**src/rtl/ram_write_first_pkg.sv**
```systemverilog
// Shared types for the write-first RAM slice.
// Holds the clear-sequencer state encoding used when RAM_WF_CLEAR_EN is defined.
package ram_write_first_pkg;

    typedef enum logic {
        IDLE  = 1'b0,
        CLEAR = 1'b1
    } clr_state_e;

endpackage

```
**src/rtl/ram_wf_clear_seq.sv**
```systemverilog
// Post-reset clear sequencer: walks every address once, writing zero, then goes idle.
// Only instantiated by ram_write_first when RAM_WF_CLEAR_EN is defined.
module ram_wf_clear_seq
    import ram_write_first_pkg::*;
#(
    parameter int ADDRESS_WIDTH = 4
) (
    input  logic                     clk,
    input  logic                     rst,
    output logic                     clr_we,
    output logic [ADDRESS_WIDTH-1:0] clr_addr,
    output logic                     busy
);

    localparam int DEPTH = 1 << ADDRESS_WIDTH;
    localparam logic [ADDRESS_WIDTH-1:0] LAST_ADDR = ADDRESS_WIDTH'(DEPTH - 1);

    clr_state_e                 state;
    clr_state_e                 state_next;
    logic [ADDRESS_WIDTH-1:0]   counter;
    logic [ADDRESS_WIDTH-1:0]   counter_next;

    // Any reset, including one mid-clear, restarts the sweep from address 0.
    always_ff @(posedge clk or posedge rst) begin
        if (rst) begin
            state   <= CLEAR;
            counter <= '0;
        end else begin
            state   <= state_next;
            counter <= counter_next;
        end
    end

    always_comb begin
        state_next   = state;
        counter_next = counter;
        clr_we       = 1'b0;
        busy         = 1'b0;
        if (state == CLEAR) begin
            clr_we       = 1'b1;
            busy         = 1'b1;
            counter_next = counter + ADDRESS_WIDTH'(1);
            if (counter == LAST_ADDR) begin
                state_next = IDLE;
            end
        end
    end

    assign clr_addr = counter;

endmodule

```
**src/rtl/ram_write_first.sv**
```systemverilog
// Single-port synchronous RAM, write-first, one-cycle registered read.
// Optional macro RAM_WF_CLEAR_EN adds a busy port and a zero-fill sweep after reset.
module ram_write_first #(
    parameter int DATA_WIDTH    = 32,
    parameter int ADDRESS_WIDTH = 4
) (
    input  logic                     clk,
    input  logic                     rst,
    input  logic                     we,
    input  logic [ADDRESS_WIDTH-1:0] addr,
    input  logic [DATA_WIDTH-1:0]    din,
    output logic [DATA_WIDTH-1:0]    dout
`ifdef RAM_WF_CLEAR_EN
    ,
    output logic                     busy
`endif
);

    localparam int DEPTH = 1 << ADDRESS_WIDTH;

    // Parents preload this array hierarchically from a hex image, so name and index order are fixed.
    logic [DATA_WIDTH-1:0] mem [0:DEPTH-1];

    logic                     mem_we;
    logic [ADDRESS_WIDTH-1:0] mem_addr;
    logic [DATA_WIDTH-1:0]    mem_din;
    logic                     rd_block;

`ifdef RAM_WF_CLEAR_EN
    logic                     clr_we;
    logic [ADDRESS_WIDTH-1:0] clr_addr;

    ram_wf_clear_seq #(
        .ADDRESS_WIDTH (ADDRESS_WIDTH)
    ) u_clear_seq (
        .clk      (clk),
        .rst      (rst),
        .clr_we   (clr_we),
        .clr_addr (clr_addr),
        .busy     (busy)
    );

    // While sweeping, the user port is ignored entirely.
    assign mem_we   = busy ? clr_we   : we;
    assign mem_addr = busy ? clr_addr : addr;
    assign mem_din  = busy ? '0       : din;
    assign rd_block = busy;
`else
    assign mem_we   = we;
    assign mem_addr = addr;
    assign mem_din  = din;
    assign rd_block = 1'b0;
`endif

    // Array has no reset so preloaded images survive; writes are held off while rst is high.
    always_ff @(posedge clk) begin
        if (!rst && mem_we) begin
            mem[mem_addr] <= mem_din;
        end
    end

    always_ff @(posedge clk or posedge rst) begin
        if (rst) begin
            dout <= '0;
        end else if (rd_block) begin
            dout <= '0;
        end else if (we) begin
            dout <= din;
        end else begin
            dout <= mem[addr];
        end
    end

endmodule

```
**config.mk**
```make
export PLATFORM = asap7
export DESIGN_NAME = ram_write_first
export DESIGN_NICKNAME = d
export VERILOG_FILES = /design/src/rtl/ram_write_first_pkg.sv /design/src/rtl/ram_wf_clear_seq.sv /design/src/rtl/ram_write_first.sv
export SDC_FILE = /design/constraint.sdc
export NUM_CORES = 1
export LEC_CHECK = 0
export BUFFER_PORTS_ARGS = -buffer_cell BUFx2_ASAP7_75t_R
export CAP_MARGIN = 20
export CORE_UTILIZATION = 50
export CORNER = BC
export CTS_CLUSTER_DIAMETER = 40
export DETAILED_ROUTE_END_ITERATION = 16
export PLACE_DENSITY = 0.76
export SLEW_MARGIN = 20
export SYNTH_ARGS = -nofsm -noshare
export SYNTH_HDL_FRONTEND = slang
export SYNTH_SLANG_ARGS = --single-unit
export TNS_END_PERCENT = 50
```
**constraint.sdc**
```tcl
# times in ps, capacitances in fF
create_clock -name clk -period 185 [get_ports clk]
set_input_delay 18.5 -clock clk [delete_from_list [all_inputs] [get_ports clk]]
set_output_delay 18.5 -clock clk [all_outputs]
set_load 2 [all_outputs]
```
==> results of run 1 <==
registers in the layout, indices dropped and copies added, names as in the netlist:
signal  flops
dout       32
mem       512
placed cells by master (no fill, tap or decap), types with 3 or more instances in the layout:
master       instances
BUFx8                4
OA211x2             96
OA21x2              85
NAND2x1            317
AO33x2              32
BUFx4f               5
BUFx6f              90
BUFx3               76
NOR2x2               3
AOI21x1             12
TIEHIx1             32
AO21x1             576
AND3x1             113
AND2x2              21
AND2x4               9
INVx1              214
OA22x2              32
BUFx24               6
AND4x1               3
BUFx2              214
AO32x1              32
NOR2x1             403
INVx3                7
BUFx16f             26
OR3x1               64
INVx5                4
DFFHQNx1           512
DFFASRHQNx1         32
repair_timing:
action / 4_1_cts / 5_1_grt
setup buffers: 0 / 0
setup endpoints to repair: 0 / 0
hold buffers: 142 / 0
hold endpoints to repair: 576 / 0
power by group through the flow:
stage	sequential, uW	combinational [uW]	clock [uW]
5_1_grt	6840	3140	3480
3_5_place_dp	6930	2870	0
3_3_place_gp	6920	2830	0
4_1_cts	6800	3000	3370
6_report	6790	3010	3360
2_1_floorplan	6860	2560	0
logic make-up (layout without fill, tap and decap cells):
family / Yosys count / in the layout / share of synthesized area
AOI/OAI and AO/OA: 865 / 865 / 0.234
buffers and inverters: 466 / 651 / 0.0918
DFF: 544 / 544 / 0.446
other: 1 / 32 / 0.000121
and+or+nand+nor: 936 / 936 / 0.228
cells in the mapped netlist (all sizes together):
library cell / number / share of area
AND2: 30 / 0.0087
AND3: 113 / 0.027
AND4: 3 / 0.00085
AND5: 2 / 0.00064
AO21: 576 / 0.14
AO32: 32 / 0.010
AO33: 32 / 0.013
AOI21: 12 / 0.0039
BUF: 248 / 0.065
DFFASRHQN: 32 / 0.033
DFFHQN: 512 / 0.41
INV: 218 / 0.027
NAND2: 317 / 0.077
NOR2: 406 / 0.099
OA21: 85 / 0.024
OA211: 96 / 0.031
OA22: 32 / 0.013
OR3: 64 / 0.015
OR4: 1 / 0.00028
TIEHI: 1 / 0.00012
metrics by stage:
step	cells	cell area (um2)	setup TNS (ps)	power, uW	hold slack, ps
5_1_grt	3276	397	0	13500	1.28
6_report	3276	397	0	13200	2.17
2_1_floorplan	2843	364	0	9420	19.2
3_5_place_dp	3082	374	-180	9800	44.6
4_1_cts	3276	397	0	13200	0.467
3_3_place_gp	3082	374	-78.6	9740	44.5
critical path: cells and delay by family (launching register included):
kind	cells	cell delay [ps]
flops	1	46
buf+inv	2	25
how the worst max path moves through the flow:
stage	from	endpoint	slack (ps)	depth (start not counted)
after CTS	dout[29]	dout[29]	13	2
final	dout[29]	dout[29]	18	2
after floorplan	rst	mem[1][30]	6	7
after detailed placement	addr[1]	dout[22]	-5	8
after global routing	dout[29]	dout[29]	7	2
after global placement	addr[1]	dout[22]	-5	8
metal layers:
layer  up-vias  part of all wire
M7           -                 0
M6           0                 0
M5           0             0.015
M4         121              0.12
M3        1607              0.51
M2       13825              0.36
M1        9689                 -
cell type report:
class                      instances  share of cell area
multi-input combinational       1801               0.423
sequential                       544               0.407
timing repair buffer             381              0.0924
clock buffer                      41              0.0283
inverter                         218              0.0243
tap                              248              0.0182
tie                               32             0.00353
clock inverter                    11             0.00313
==> impl_metrics.env, run 1 <==
export IMPL_pwr_share_seq=0.516
export IMPL_synthToLayoutAreaGrowth_pct=9.51
export IMPL_path_clk_slew_ps=15
export IMPL_grt_pass1_wl_mm=12.1
export IMPL_setup_ws_ps=17.6
export IMPL_multi_input_area_um2=168
export IMPL_hpwl_mm=5.12
export IMPL_p_clk_frac=0.255
export IMPL_cap_violations=0
export IMPL_root_buffer="BUFx8"
export IMPL_cts_htree_levels=1
export IMPL_vias=25242
export IMPL_drt_iter0_markers=554
export IMPL_regArea_um2=161
export IMPL_cts_buffer_depth=3
export IMPL_m4_length_um=921
export IMPL_grt_use_m2=0.267
export IMPL_finalSetupViolations=0
export IMPL_cp_cell_sequence="INVx1 > BUFx2"
export IMPL_p_leak_uw=0.243
export IMPL_wl_per_cell_um=2.42
export IMPL_wl_m2_mm=2.86
export IMPL_rsz0062_at_grt="no"
export IMPL_grt_pass1_vias=22967
export IMPL_wl_m3_mm=4.04
export IMPL_ys_warn_count=1
export IMPL_r2r_end="dout[12]"
export IMPL_p_int_uw=9550
export IMPL_ioPinCount=71
export IMPL_dieArea_um2=836
export IMPL_synth_distinct_cells=28
export IMPL_slowest_stage="DFFASRHQNx1"
export IMPL_layout_nets=3045
export IMPL_start_util=0.505
export IMPL_slowest_delay_ps=46
export IMPL_cts_buffers_inserted=28
export IMPL_skew_ps=8.14
export IMPL_p_comb_frac=0.229
export IMPL_fill_cells=3500
export IMPL_r2r_slack_ps=37
export IMPL_crit_arrival_ps=149
export IMPL_hold_viol_final=0
export IMPL_p_sw_uw=3610
export IMPL_r2r_start="mem[8][12]"
export IMPL_hold_path_depth=5
export IMPL_reg2reg_depth=5
export IMPL_place_ws_ps=-5.27
export IMPL_wl_mm=7.94
export IMPL_holdCritStartpoint="din[30]"
export IMPL_grt_use_m3=0.244
export IMPL_core_um2=717
export IMPL_fmaxAchievable_ghz=5.97
export IMPL_die_height_um=28.9
export IMPL_hold_path_class="input pin to flip-flop"
export IMPL_slew_headroom=0.680
export IMPL_ant_nets=0
export IMPL_clock_sinks=544
export IMPL_syn_area_per_cell_um2=0.129
export IMPL_cts_resized=0
export IMPL_vias_per_cell=7.71
export IMPL_status="finished clean"
export IMPL_grt_max_degree=52
export IMPL_yosysSeqAreaShare=0.446
export IMPL_tritoncts="built"
export IMPL_num_antenna_cells=0
export IMPL_cp_end_kind="output pin"
export IMPL_criticalPathCategory="flip-flop to output pin"
export IMPL_die_width_um=28.9
export IMPL_cp_start_kind="flip-flop"
export IMPL_p_per_area_nw_per_um2=33200
export IMPL_syn_instance_count=2812
export IMPL_place_congestion=0.573
export IMPL_drc_errors=0
export IMPL_hold_end="mem[8][30]"
export IMPL_grt_use_total=0.112
export IMPL_grt_overflow=0
export IMPL_swShare=0.274
export IMPL_crit_fanout=1
export IMPL_grtUsagem4=0.0174
export IMPL_slew_violations=0
export IMPL_drive_above_1_share=0.237
export IMPL_portBuffers=70
export IMPL_synth_area_um2=362
export IMPL_top_usage_layer="M2"
export IMPL_ys_ff_latch=544
export IMPL_ir_drop_uv=19100
export IMPL_worst_slew_pin_slew_ps=102
export IMPL_clkLatencyLatePin_ps=78
export IMPL_post_route_util=0.553
export IMPL_fin_crit_ps=167
export IMPL_num_rows=99
export IMPL_cp_required_ps=167
export IMPL_drt_pass1_iter_count=4
export IMPL_post_route_period_util=0.905
Note: power is estimated with default switching activity, not from simulation.
==> run 2: changes to the inputs <==
--- a/config.mk
+++ b/config.mk
@@ -16,4 +16,6 @@
 export SYNTH_ARGS = -nofsm -noshare
 export SYNTH_HDL_FRONTEND = slang
+export SYNTH_HIERARCHICAL = 1
+export SYNTH_MINIMUM_KEEP_SIZE = 0
 export SYNTH_SLANG_ARGS = --single-unit
 export TNS_END_PERCENT = 50
==> constraint.sdc (replaced) <==
# times in ps, capacitances in fF
create_clock -name clk -period 185 [get_ports clk]
set_input_delay 9.25 -clock clk [delete_from_list [all_inputs] [get_ports clk]]
set_output_delay 9.25 -clock clk [all_outputs]
set_load 2 [all_outputs]
==> impl_metrics.env, run 2 <==
export IMPL_die_width_um=28.9
export IMPL_skew_ps=8.81
export IMPL_setup_tns_final_ps=0
export IMPL_cp_start_kind="flip-flop"
export IMPL_drt_iter0_markers=644
export IMPL_slew_headroom=0.688
export IMPL_synth_distinct_cells=28
export IMPL_num_rows=99
export IMPL_post_synth_top_count_cell="AO21x1"
export IMPL_cts_setup_buffers=0
export IMPL_syn_area_per_cell_um2=0.129
export IMPL_post_route_util=0.549
export IMPL_vias=24918
export IMPL_layout_common_cells="576 x AO21x1, 512 x DFFHQNx1, 403 x NOR2x1, 317 x NAND2x1, 235 x BUFx2"
export IMPL_path_clk_slew_ps=16
export IMPL_rsz0062_at_grt="no"
export IMPL_fmaxAchievable_ghz=6.27
export IMPL_grt_pass1_vias=23075
export IMPL_criticalPathCategory="flip-flop to output pin"
export IMPL_wl_m2_mm=2.87
export IMPL_hold_path_class="input pin to flip-flop"
export IMPL_synth_area_um2=362
export IMPL_grt_overflow=0
export IMPL_grt_use_total=0.109
export IMPL_wl_mm=7.76
export IMPL_netlist_top_cells_count="576 x AO21x1, 512 x DFFHQNx1, 403 x NOR2x1"
export IMPL_dieArea_um2=836
export IMPL_portBuffers=70
export IMPL_total_power_uw=13200
export IMPL_final_cells=3267
export IMPL_cp_end_kind="output pin"
export IMPL_holdBufCountCts=161
export IMPL_cap_violations=0
export IMPL_crit_arrival_ps=150
export IMPL_top_regs="mem: 512 flops, dout: 32 flops"
export IMPL_post_route_period_util=0.862
export IMPL_synth_top_area_share=0.412
export IMPL_worst_slew_pin_slew_ps=99.7
export IMPL_drc_errors=0
export IMPL_synth_top_area_cell="DFFHQNx1"
export IMPL_slew_violations=0
export IMPL_num_antenna_cells=0
export IMPL_p_per_area_nw_per_um2=33400
export IMPL_synthToLayoutAreaGrowth_pct=8.72
export IMPL_status="finished clean"
export IMPL_ant_nets=0
export IMPL_drt_pass1_iter_count=4
export IMPL_syn_instance_count=2812
export IMPL_fin_crit_ps=160
export IMPL_place_congestion=0.573
export IMPL_setup_ws_ps=25.4
export IMPL_cp_required_ps=176
export IMPL_cts_buffers_inserted=28
export IMPL_p_leak_uw=0.240
export IMPL_ioPinCount=71
export IMPL_ir_drop_uv=21800
export IMPL_crit_fanout=1
export IMPL_layout_nets=3037
export IMPL_cts_buffer_depth=3
export IMPL_m4_length_um=780
export IMPL_clkLatencyLatePin_ps=78
export IMPL_ys_ff_latch=544
export IMPL_vias_per_cell=7.63
export IMPL_start_util=0.505
export IMPL_drive_above_1_share=0.235
export IMPL_yosysSeqAreaShare=0.446
export IMPL_largest_reg_flops=512
export IMPL_root_buffer="BUFx8"
export IMPL_final_common_cell="AO21x1"
export IMPL_grt_max_degree=44
export IMPL_hpwl_mm=5.02
export IMPL_clock_sinks=544
export IMPL_grt_pass1_wl_mm=12.0
export IMPL_wl_per_cell_um=2.37
export IMPL_synthFlopType="DFFHQNx1"
export IMPL_yosys_top_cells_area="DFFHQNx1 41%, AO21x1 14%, NOR2x1 9.7%, NAND2x1 7.7%, DFFASRHQNx1 3.3%"
export IMPL_cts_htree_levels=1
export IMPL_finalSetupViolations=0
export IMPL_top_register="mem"
export IMPL_place_ws_ps=0.156
export IMPL_hold_viol_final=0
export IMPL_r2r_slack_ps=36
export IMPL_die_height_um=28.9
export IMPL_cts_resized=0
export IMPL_synth_async_sr_flop_share=0.0588
export IMPL_tritoncts="built"
export IMPL_wl_m3_mm=3.99
export IMPL_dp_cells=3055
export IMPL_ys_warn_count=32
export IMPL_core_um2=717
[run 2: cell counts after synthesis]
No cell type changed its count.
[run 2: metrics by stage]
step           cell area [um2]  hold slack [ps]
2_1_floorplan              364             12.8
3_3_place_gp               370             37.6
3_5_place_dp               370             37.5
4_1_cts                    394          0.00842
5_1_grt                    394            0.180
6_report                   394             3.17
[run 2: critical path: stages, from the launching register on]
cell and delay (ps):
DFFASRHQNx1 48, INVx1 10, BUFx2 16
[run 2: cell families after synthesis]
group,Yosys count,share of synthesized area
and+or+nand+nor,936,0.228
AOI/OAI and AO/OA,865,0.234
DFF,544,0.446
buffers and inverters,466,0.0918
other,1,0.000121
[run 2: final timing paths]
path,to,start,cells past startpoint
max reg2reg,dout[29],mem[8][29],5
min in group asynchronous,dout[5],rst,7
min reg2reg,mem[1][3],mem[1][3],2
max in group asynchronous,dout[23],rst,8
max,dout[30],dout[30],2
min,mem[14][25],din[25],5
[run 2: layer usage]
metal	up-vias	share of wire	global-route usage
M3	1484	0.51	0.241
M5	0	0.015	0.0116
M2	13648	0.37	0.260
M4	114	0.10	0.0149
M1	9672	-	-
M6	0	0	0
M7	-	0	0
[run 2: final cells by class]
type                            count  area (um2)
Clock buffer                       43        11.3
Clock inverter                      8        1.01
Fill cell                        3543         324
Inverter                          218        9.64
Multi-Input combinational cell   1801         168
Sequential cell                   544         161
Tap cell                          248        7.23
Tie cell                           32        1.40
Timing Repair Buffer              373        33.9
[run 2: where the power goes]
group	internal, uW	switching, uW	total (uW)
Clock	1760	1590	3360
Combinational	1750	1250	3000
Sequential	6050	744	6790
